--- config.mk ---
export PLATFORM = ihp-sg13g2
export DESIGN_NAME = pop_phase_sequencer
export DESIGN_NICKNAME = d
export VERILOG_FILES = /design/src/rtl/pop_timing_pkg.sv /design/src/rtl/pop_phase_sequencer_phase_timer.sv /design/src/rtl/pop_phase_sequencer.sv
export SDC_FILE = /design/constraint.sdc
export NUM_CORES = 1
export LEC_CHECK = 0
export ABC_AREA = 1
export BUFFER_PORTS_ARGS = -buffer_cell sg13g2_buf_1
export CAP_MARGIN = 25
export CORE_UTILIZATION = 55
export DETAILED_ROUTE_END_ITERATION = 10
export GPL_TIMING_DRIVEN = 1
export HOLD_SLACK_MARGIN = 0.05
export PLACE_DENSITY = 0.76
export SYNTH_ARGS = -nofsm -noshare
export SYNTH_HDL_FRONTEND = slang
export SYNTH_HIERARCHICAL = 1
export SYNTH_SLANG_ARGS = --single-unit
--- constraint.sdc ---
create_clock -name i_clk -period 3.15 [get_ports i_clk]
set_input_delay 0.1575 -clock i_clk [delete_from_list [all_inputs] [get_ports i_clk]]
set_output_delay 0.1575 -clock i_clk [all_outputs]
set_load 0.005 [all_outputs]
--- src/rtl/pop_timing_pkg.sv ---
// -----------------------------------------------------------------------------
// pop_timing_pkg
// Shared definitions for the POP timing-cycle sequencer: the sequencer state
// encoding, phase-index sizing and the bit positions of the three gate lines
// inside a phase mask.
// No ports (package).
// -----------------------------------------------------------------------------
package pop_timing_pkg;

  typedef enum logic [1:0] {
    IDLE     = 2'd0,
    RUN      = 2'd1,
    STOPPING = 2'd2
  } seqState_e;

  localparam int PHASE_W    = 3;
  localparam int MAX_PHASES = 8;
  localparam int GATE_W     = 3;

  // Bit positions inside a phase mask, packed as {pd_gate, mw_en, laser_en}
  localparam int LASER = 0;
  localparam int MW    = 1;
  localparam int PD    = 2;

endpackage

--- src/rtl/pop_phase_sequencer_phase_timer.sv ---
// -----------------------------------------------------------------------------
// phase_timer
// Loadable down-counter that times one sequencer phase in timebase ticks.
// A load always wins over counting; otherwise each tick decrements until the
// count reaches zero, where it holds. o_expired flags the tick that finds the
// count already at zero, i.e. the last tick of a phase loaded with dur.
//
// Ports:
//   i_clk      system clock
//   i_rst      synchronous active-high reset (count -> 0)
//   i_load     load i_loadVal into the counter
//   i_loadVal  phase duration (phase lasts i_loadVal+1 ticks)
//   i_tick     timebase strobe, already qualified by the caller
//   o_expired  count==0 && i_tick (combinational)
// -----------------------------------------------------------------------------
module phase_timer #(
  parameter int CNT_W = 20
) (
  input  logic             i_clk,
  input  logic             i_rst,
  input  logic             i_load,
  input  logic [CNT_W-1:0] i_loadVal,
  input  logic             i_tick,
  output logic             o_expired
);

  logic [CNT_W-1:0] r_count;
  logic             w_atZero;

  assign w_atZero  = (r_count == '0);
  assign o_expired = i_tick && w_atZero;

  // Counter register: load has priority, and it never decrements below zero
  always_ff @(posedge i_clk) begin
    if (i_rst) begin
      r_count <= '0;
    end else if (i_load) begin
      r_count <= i_loadVal;
    end else if (i_tick && !w_atZero) begin
      r_count <= r_count - CNT_W'(1);
    end
  end

endmodule

--- src/rtl/pop_phase_sequencer.sv ---
// -----------------------------------------------------------------------------
// pop_phase_sequencer
// Start/stop controlled sequencer that steps through PHASES timing phases of
// the POP cycle. Each phase has a programmable duration (in divider ticks) and
// a gate pattern driving the laser, microwave and photodetector gate lines.
//
// Parameters:
//   PHASES  number of active phases, 1..8
//   CNT_W   width of each phase duration register
//
// Ports:
//   i_clk, i_rst       clock, synchronous active-high reset
//   i_tick             single-cycle timebase strobe
//   i_start, i_stop    begin a run / finish the current cycle then idle
//   i_cfg_we           configuration write strobe
//   i_cfg_addr         phase index for the write (>= PHASES is ignored)
//   i_cfg_dur          phase duration (phase lasts dur+1 ticks)
//   i_cfg_mask         gate pattern {pd_gate, mw_en, laser_en}
//   o_phase            current phase index
//   o_laser_en, o_mw_en, o_pd_gate   registered gate lines
//   o_busy             high in RUN or STOPPING
//   o_cycle_done       one-cycle pulse after the last phase expires
// -----------------------------------------------------------------------------
module pop_phase_sequencer
  import pop_timing_pkg::*;
#(
  parameter int PHASES = 4,
  parameter int CNT_W  = 20
) (
  input  logic               i_clk,
  input  logic               i_rst,
  input  logic               i_tick,
  input  logic               i_start,
  input  logic               i_stop,
  input  logic               i_cfg_we,
  input  logic [PHASE_W-1:0] i_cfg_addr,
  input  logic [CNT_W-1:0]   i_cfg_dur,
  input  logic [GATE_W-1:0]  i_cfg_mask,
  output logic [PHASE_W-1:0] o_phase,
  output logic               o_laser_en,
  output logic               o_mw_en,
  output logic               o_pd_gate,
  output logic               o_busy,
  output logic               o_cycle_done
);

  seqState_e          r_state;
  seqState_e          w_nextState;

  logic [CNT_W-1:0]   r_durBank  [PHASES];
  logic [GATE_W-1:0]  r_maskBank [PHASES];

  logic [PHASE_W-1:0] r_phase;
  logic [PHASE_W-1:0] w_nextPhase;
  logic [GATE_W-1:0]  r_gates;
  logic [GATE_W-1:0]  w_nextGates;
  logic               r_cycleDone;
  logic               w_nextCycleDone;

  logic               w_timerTick;
  logic               w_expired;
  logic               w_load;
  logic               w_lastPhase;
  logic               w_lastExpire;
  logic [PHASE_W-1:0] w_loadIdx;
  logic [CNT_W-1:0]   w_loadDur;
  logic [GATE_W-1:0]  w_loadMask;

  // Ticks only count while a run is active; the start cycle loads instead
  assign w_timerTick  = i_tick && (r_state != IDLE);
  assign w_lastPhase  = (r_phase == PHASE_W'(PHASES - 1));
  assign w_lastExpire = w_expired && w_lastPhase;

  // Index of the phase that would be loaded next: phase 0 on start or wrap
  assign w_loadIdx = ((r_state == IDLE) || w_lastPhase) ? '0 : r_phase + PHASE_W'(1);

  // Read the bank entry for the phase about to be loaded
  always_comb begin
    w_loadDur  = '0;
    w_loadMask = '0;
    for (int i = 0; i < PHASES; i++) begin
      if (w_loadIdx == PHASE_W'(i)) begin
        w_loadDur  = r_durBank[i];
        w_loadMask = r_maskBank[i];
      end
    end
  end

  // Configuration bank; addresses at or beyond PHASES match no entry
  always_ff @(posedge i_clk) begin
    if (i_rst) begin
      for (int i = 0; i < PHASES; i++) begin
        r_durBank[i]  <= '0;
        r_maskBank[i] <= '0;
      end
    end else if (i_cfg_we) begin
      for (int i = 0; i < PHASES; i++) begin
        if (i_cfg_addr == PHASE_W'(i)) begin
          r_durBank[i]  <= i_cfg_dur;
          r_maskBank[i] <= i_cfg_mask;
        end
      end
    end
  end

  phase_timer #(
    .CNT_W (CNT_W)
  ) u_timer (
    .i_clk     (i_clk),
    .i_rst     (i_rst),
    .i_load    (w_load),
    .i_loadVal (w_loadDur),
    .i_tick    (w_timerTick),
    .o_expired (w_expired)
  );

  // State register
  always_ff @(posedge i_clk) begin
    if (i_rst) begin
      r_state <= IDLE;
    end else begin
      r_state <= w_nextState;
    end
  end

  // Next state: a stop raised on the wrapping tick still lets the new cycle run
  always_comb begin
    w_nextState = r_state;
    case (r_state)
      IDLE: begin
        if (i_start) begin
          w_nextState = RUN;
        end
      end
      RUN: begin
        if (i_stop) begin
          w_nextState = STOPPING;
        end
      end
      STOPPING: begin
        if (w_lastExpire) begin
          w_nextState = IDLE;
        end
      end
      default: begin
        w_nextState = IDLE;
      end
    endcase
  end

  // Next output values and timer load; the final expiry while stopping clears gates
  always_comb begin
    w_nextPhase     = r_phase;
    w_nextGates     = r_gates;
    w_nextCycleDone = 1'b0;
    w_load          = 1'b0;
    case (r_state)
      IDLE: begin
        if (i_start) begin
          w_nextPhase = '0;
          w_nextGates = w_loadMask;
          w_load      = 1'b1;
        end
      end
      RUN, STOPPING: begin
        if (w_expired) begin
          w_nextCycleDone = w_lastPhase;
          if ((r_state == STOPPING) && w_lastPhase) begin
            w_nextPhase = '0;
            w_nextGates = '0;
          end else begin
            w_nextPhase = w_loadIdx;
            w_nextGates = w_loadMask;
            w_load      = 1'b1;
          end
        end
      end
      default: begin
        w_nextPhase = '0;
        w_nextGates = '0;
      end
    endcase
  end

  // Output registers
  always_ff @(posedge i_clk) begin
    if (i_rst) begin
      r_phase     <= '0;
      r_gates     <= '0;
      r_cycleDone <= 1'b0;
    end else begin
      r_phase     <= w_nextPhase;
      r_gates     <= w_nextGates;
      r_cycleDone <= w_nextCycleDone;
    end
  end

  assign o_phase      = r_phase;
  assign o_laser_en   = r_gates[LASER];
  assign o_mw_en      = r_gates[MW];
  assign o_pd_gate    = r_gates[PD];
  assign o_busy       = (r_state != IDLE);
  assign o_cycle_done = r_cycleDone;

endmodule

==> report_table.html <==
<table>
<tr><th>Metric</th><th>Value</th></tr>
<tr><th colspan="2">Outcome</th></tr>
<tr><td>Result of the run</td><td>complete, but fails checks</td></tr>
<tr><td>Failing checks</td><td>max-fanout violations</td></tr>
<tr><th colspan="2">Timing</th></tr>
<tr><td>Max-fanout violation count</td><td>1</td></tr>
<tr><td>Post-layout minimum cycle time</td><td>2.865 ns</td></tr>
<tr><td>Tightest Pin Transition</td><td>0.4682 ns</td></tr>
<tr><td>Final Hold Violating Endpoints</td><td>0</td></tr>
<tr><td>Worst max-slew margin expressed relative to the limit</td><td>81.33%</td></tr>
<tr><td>Maximum achievable frequency</td><td>349.1 MHz</td></tr>
<tr><td>Setup TNS Final</td><td>0 ns</td></tr>
<tr><td>Unrepaired setup endpoints after global routing</td><td>false</td></tr>
<tr><td>Number of setup violations in the final report</td><td>0</td></tr>
<tr><td>Final slew viol count</td><td>0</td></tr>
<tr><td>Final-layout worst hold slack</td><td>0.05393 ns</td></tr>
<tr><td>Least setup slack across all paths after layout</td><td>0.2854 ns</td></tr>
<tr><td>Period utilization</td><td>90.94%</td></tr>
<tr><td>Max Clock Skew</td><td>0.005907 ns</td></tr>
<tr><th colspan="2">Route</th></tr>
<tr><td>Routed wire length per instance</td><td>23.37 um</td></tr>
<tr><td>Number of vias in the routed layout</td><td>5404</td></tr>
<tr><td>Detail Route Antenna Nets</td><td>0</td></tr>
<tr><td>Remaining DRCs</td><td>0</td></tr>
<tr><td>Count of TritonRoute iterations in the first routing pass</td><td>4</td></tr>
<tr><td>Via-per-instance ratio</td><td>5.737</td></tr>
<tr><td>Wirelength, routed</td><td>22010 um</td></tr>
<tr><td>Initial detailed-routing violation count</td><td>295</td></tr>
<tr><th colspan="2">Synthesis</th></tr>
<tr><td>Synthesized area per cell</td><td>15.78 um2</td></tr>
<tr><td>Synthesized flop and latch total</td><td>121</td></tr>
<tr><td>Synth warnings</td><td>4</td></tr>
<tr><td>Unique cell type count in the Yosys netlist</td><td>30</td></tr>
<tr><td>Synth area leader</td><td>sg13g2_dfrbpq_1</td></tr>
<tr><td>Share of the synthesized area in the top cell type</td><td>54.83%</td></tr>
<tr><td>Top cells by area, synth</td><td>sg13g2_dfrbpq_1 (55%), sg13g2_nand2_1 (11%), sg13g2_o21ai_1 (9.7%), sg13g2_a22oi_1 (3.9%), sg13g2_inv_1 (2.8%)</td></tr>
<tr><td>Synthesized instance count</td><td>685</td></tr>
<tr><td>Post-synth design cell area</td><td>10810 um2</td></tr>
<tr><td>Post-synthesis sequential area ratio</td><td>54.83%</td></tr>
<tr><th colspan="2">Cells and area</th></tr>
<tr><td>Most common cell after layout, fill and taps aside</td><td>sg13g2_nand2_1</td></tr>
<tr><td>Area overhead of the layout relative to synthesis</td><td>29.15%</td></tr>
<tr><td>Count of nets after finishing</td><td>969</td></tr>
<tr><td>Final std cell area, no fill</td><td>13960 um2</td></tr>
<tr><td>Diodes inserted</td><td>0</td></tr>
<tr><td>Number of standard cells in the layout, taps in and fillers out</td><td>942</td></tr>
<tr><td>Most frequent cells in the layout</td><td>sg13g2_nand2_1 (162), sg13g2_dfrbpq_1 (121), sg13g2_tiehi (121), sg13g2_o21ai_1 (115), sg13g2_buf_1 (90)</td></tr>
<tr><td>Share of the core filled with cells in the final layout</td><td>73.46%</td></tr>
<tr><td>Ratio of cells with drive above 1 in the final layout</td><td>9.766%</td></tr>
<tr><td>Count of filler cells inserted in the layout</td><td>823</td></tr>
<tr><th colspan="2">Worst setup path</th></tr>
<tr><td>Kind of cell with the highest combined delay on the critical path</td><td>simple AND/OR/NAND/NOR gates</td></tr>
<tr><td>Setup CP Type</td><td>register to register</td></tr>
<tr><td>Slowest CP cell</td><td>sg13g2_nand4_1</td></tr>
<tr><td>CP required</td><td>3.39 ns</td></tr>
<tr><td>Delay contributed by the slowest stage of the critical path</td><td>0.26 ns</td></tr>
<tr><td>Buffers and inverters on the worst path</td><td>3</td></tr>
<tr><td>Type of destination of the critical path</td><td>register</td></tr>
<tr><td>Critical path cell sequence</td><td>nor2_2, nand4_1, buf_4, nor3_2, nand4_1, nor2_2, nand3_1, nor3_2, nand3_1, nor2_1, o21ai_1, nor2_2, buf_1, buf_1, a21oi_1, a21oi_1, nand2b_1, a21oi_1</td></tr>
<tr><td>Data arrival time at the worst-slack endpoint</td><td>3.10 ns</td></tr>
<tr><td>Worst-path fanout max</td><td>8</td></tr>
<tr><td>Critical path launch point type</td><td>register</td></tr>
<tr><th colspan="2">Floorplanning</th></tr>
<tr><td>Core Rows</td><td>36</td></tr>
<tr><td>Starting utilization of the core area</td><td>56.88%</td></tr>
<tr><td>Vertical die dimension</td><td>175.2 um</td></tr>
<tr><td>Width of the die</td><td>175.2 um</td></tr>
<tr><td>Num ports</td><td>40</td></tr>
<tr><td>Total core area</td><td>19010 um2</td></tr>
<tr><td>Die footprint</td><td>30700 um2</td></tr>
<tr><td>Number of well taps</td><td>0</td></tr>
<tr><th colspan="2">Pwr</th></tr>
<tr><td>Largest voltage drop on the vdd net</td><td>0.01638 V</td></tr>
<tr><td>Static leakage</td><td>415.1 nW</td></tr>
<tr><td>Total power density per cell area</td><td>347.2 nW/um2</td></tr>
<tr><td>Power after layout</td><td>4.848 mW</td></tr>
<tr><th colspan="2">CTS</th></tr>
<tr><td>Worst-Skew Late Latency</td><td>0.36 ns</td></tr>
<tr><td>CTS tree</td><td>built</td></tr>
<tr><td>Clock Pin Slew Worst Setup and Hold Paths</td><td>0.02 ns</td></tr>
<tr><td>Post-cts repair resize count</td><td>0</td></tr>
<tr><td>CTS root buffer</td><td>sg13g2_buf_8</td></tr>
<tr><td>Total number of H-tree levels</td><td>5</td></tr>
<tr><td>Number of buffers added by the clock tree synthesis step</td><td>49</td></tr>
<tr><td>Deepest clock path buffer count</td><td>3</td></tr>
<tr><td>Sink Count</td><td>121</td></tr>
<tr><th colspan="2">Global routing</th></tr>
<tr><td>First-pass GRT wire length</td><td>35360 um</td></tr>
<tr><td>Number of global-route vias before repair</td><td>5513</td></tr>
<tr><td>Leftover overflow at the end of global routing</td><td>0</td></tr>
<tr><td>Antenna violations before repair</td><td>0</td></tr>
<tr><td>Total global-route track usage</td><td>9.952%</td></tr>
<tr><td>Maximum number of pins on one net before global-route repair</td><td>17</td></tr>
<tr><th colspan="2">Place</th></tr>
<tr><td>Final weighted congestion of routability-driven global placement</td><td>0.4725</td></tr>
<tr><td>IO buf count</td><td>39</td></tr>
<tr><td>Pre-CTS WS</td><td>0.2557 ns</td></tr>
<tr><td>Half-perimeter wire length after detailed placement</td><td>15500 um</td></tr>
<tr><td>Total placed instance area</td><td>11960 um2</td></tr>
<tr><td>Post-placement cell count</td><td>857</td></tr>
<tr><th colspan="2">Run</th></tr>
<tr><td>Number of maximum-capacitance constraint violations</td><td>0</td></tr>
<tr><th colspan="2">Hold path</th></tr>
<tr><td>Worst hold path type</td><td>input pin to register</td></tr>
</table>
==> power breakdown <==
group | internal [mW] | switching, mW
clock | 1.51 | 0.602
combinational | 0.193 | 0.317
sequential | 2.19 | 0.0403
total | 3.89 | 0.959
==> cell type report <==
type,instances,area [um2],share of cell area [%]
inverters,58,324.8,2.326
repair buffers,119,1118,8.004
clock buffers,49,1504,10.77
tie cells,121,878.2,6.289
multi-input cells,467,4173,29.89
flip-flops and latches,121,5928,42.45
clock inverters,7,38.10,0.2729
==> flip-flops by register name (all words and copies together), names as in the netlist <==
register / count
o_cycle_done: 1
o_phase: 3
r_durBank: 80
r_gates: 3
r_maskBank: 12
r_state: 2
u_timer/r_count: 20
==> worst paths after layout <==
check	depth (start not counted)	slack, ns	from	endpoint
worst max-delay path	18	0.29	u_timer/r_count[0]$_SDFFE_PP0P_	u_timer/r_count[4]$_SDFFE_PP0P_
worst min-delay path	3	0.05	i_cfg_dur[14]	r_durBank[1][14]$_SDFFCE_PN0P_
worst max register to register	18	0.29	u_timer/r_count[0]$_SDFFE_PP0P_	u_timer/r_count[4]$_SDFFE_PP0P_
worst min register to register	2	0.29	r_durBank[0][11]$_SDFFCE_PN0P_	r_durBank[0][11]$_SDFFCE_PN0P_
==> per-layer routing <==
layer   routed length (um)  share of wire [%]  GRT usage (%)  vias to the layer above
Metal1                   -                  -              -                     2781
Metal5                   9              0.041              0                        -
Metal2               11770                 53          25.64                     2463
Metal4                 857                3.9         0.2064                        2
Metal3                9377                 43          15.17                      158
==> cells by family (layout without fill, tap and decap cells) <==
logic type             Yosys count  count (layout)  synth area share, %
AO/OA/AOI/OAI                  193             193                17.44
XOR/XNOR                         4               4               0.5371
buffers and inverters           95             233                6.445
flip-flops                     121             121                54.83
multiplexers                     1               1               0.1678
other                            2             121               0.1343
AND/OR/NAND/NOR                269             269                20.44
==> Yosys cell counts <==
| master | number |
|---|---|
| sg13g2_nand2_1 | 162 |
| sg13g2_dfrbpq_1 | 121 |
| sg13g2_o21ai_1 | 115 |
| sg13g2_inv_1 | 55 |
| sg13g2_a22oi_1 | 39 |
| sg13g2_nand3_1 | 33 |
| sg13g2_a21oi_1 | 27 |
| sg13g2_buf_1 | 16 |
| sg13g2_nor2b_1 | 16 |
| sg13g2_nor2_1 | 15 |
| sg13g2_buf_2 | 14 |
| sg13g2_nand2_2 | 14 |
| sg13g2_a21oi_2 | 12 |
| sg13g2_nor2_2 | 7 |
| sg13g2_nand2b_1 | 6 |
| sg13g2_nand4_1 | 5 |
| sg13g2_nor3_2 | 4 |
| sg13g2_and2_1 | 3 |
| sg13g2_buf_8 | 3 |
| sg13g2_xnor2_1 | 3 |
| sg13g2_buf_4 | 2 |
| sg13g2_dlygate4sd2_1 | 2 |
| sg13g2_inv_2 | 2 |
| sg13g2_nor3_1 | 2 |
| sg13g2_tiehi | 2 |
| sg13g2_inv_4 | 1 |
| sg13g2_mux2_1 | 1 |
| sg13g2_nor4_1 | 1 |
| sg13g2_nor4_2 | 1 |
| sg13g2_xor2_1 | 1 |
==> worst reg2reg max path: stages, from the launching register on <==
cell,delay (ns)
sg13g2_dfrbpq_1,0.21
sg13g2_nor2_2,0.11
sg13g2_nand4_1,0.14
sg13g2_buf_4,0.11
sg13g2_nor3_2,0.15
sg13g2_nand4_1,0.26
sg13g2_nor2_2,0.12
sg13g2_nand3_1,0.22
sg13g2_nor3_2,0.13
sg13g2_nand3_1,0.13
sg13g2_nor2_1,0.11
sg13g2_o21ai_1,0.21
sg13g2_nor2_2,0.18
sg13g2_buf_1,0.18
sg13g2_buf_1,0.19
sg13g2_a21oi_1,0.08
sg13g2_a21oi_1,0.09
sg13g2_nand2b_1,0.08
sg13g2_a21oi_1,0.06
==> what timing repair did <==
action,in CTS,in global routing
endpoints found under the hold margin,84,0
hold buffers,27,0
setup endpoints to repair,0,8
setup buffers,0,2
(Power assumes the default switching activity.)
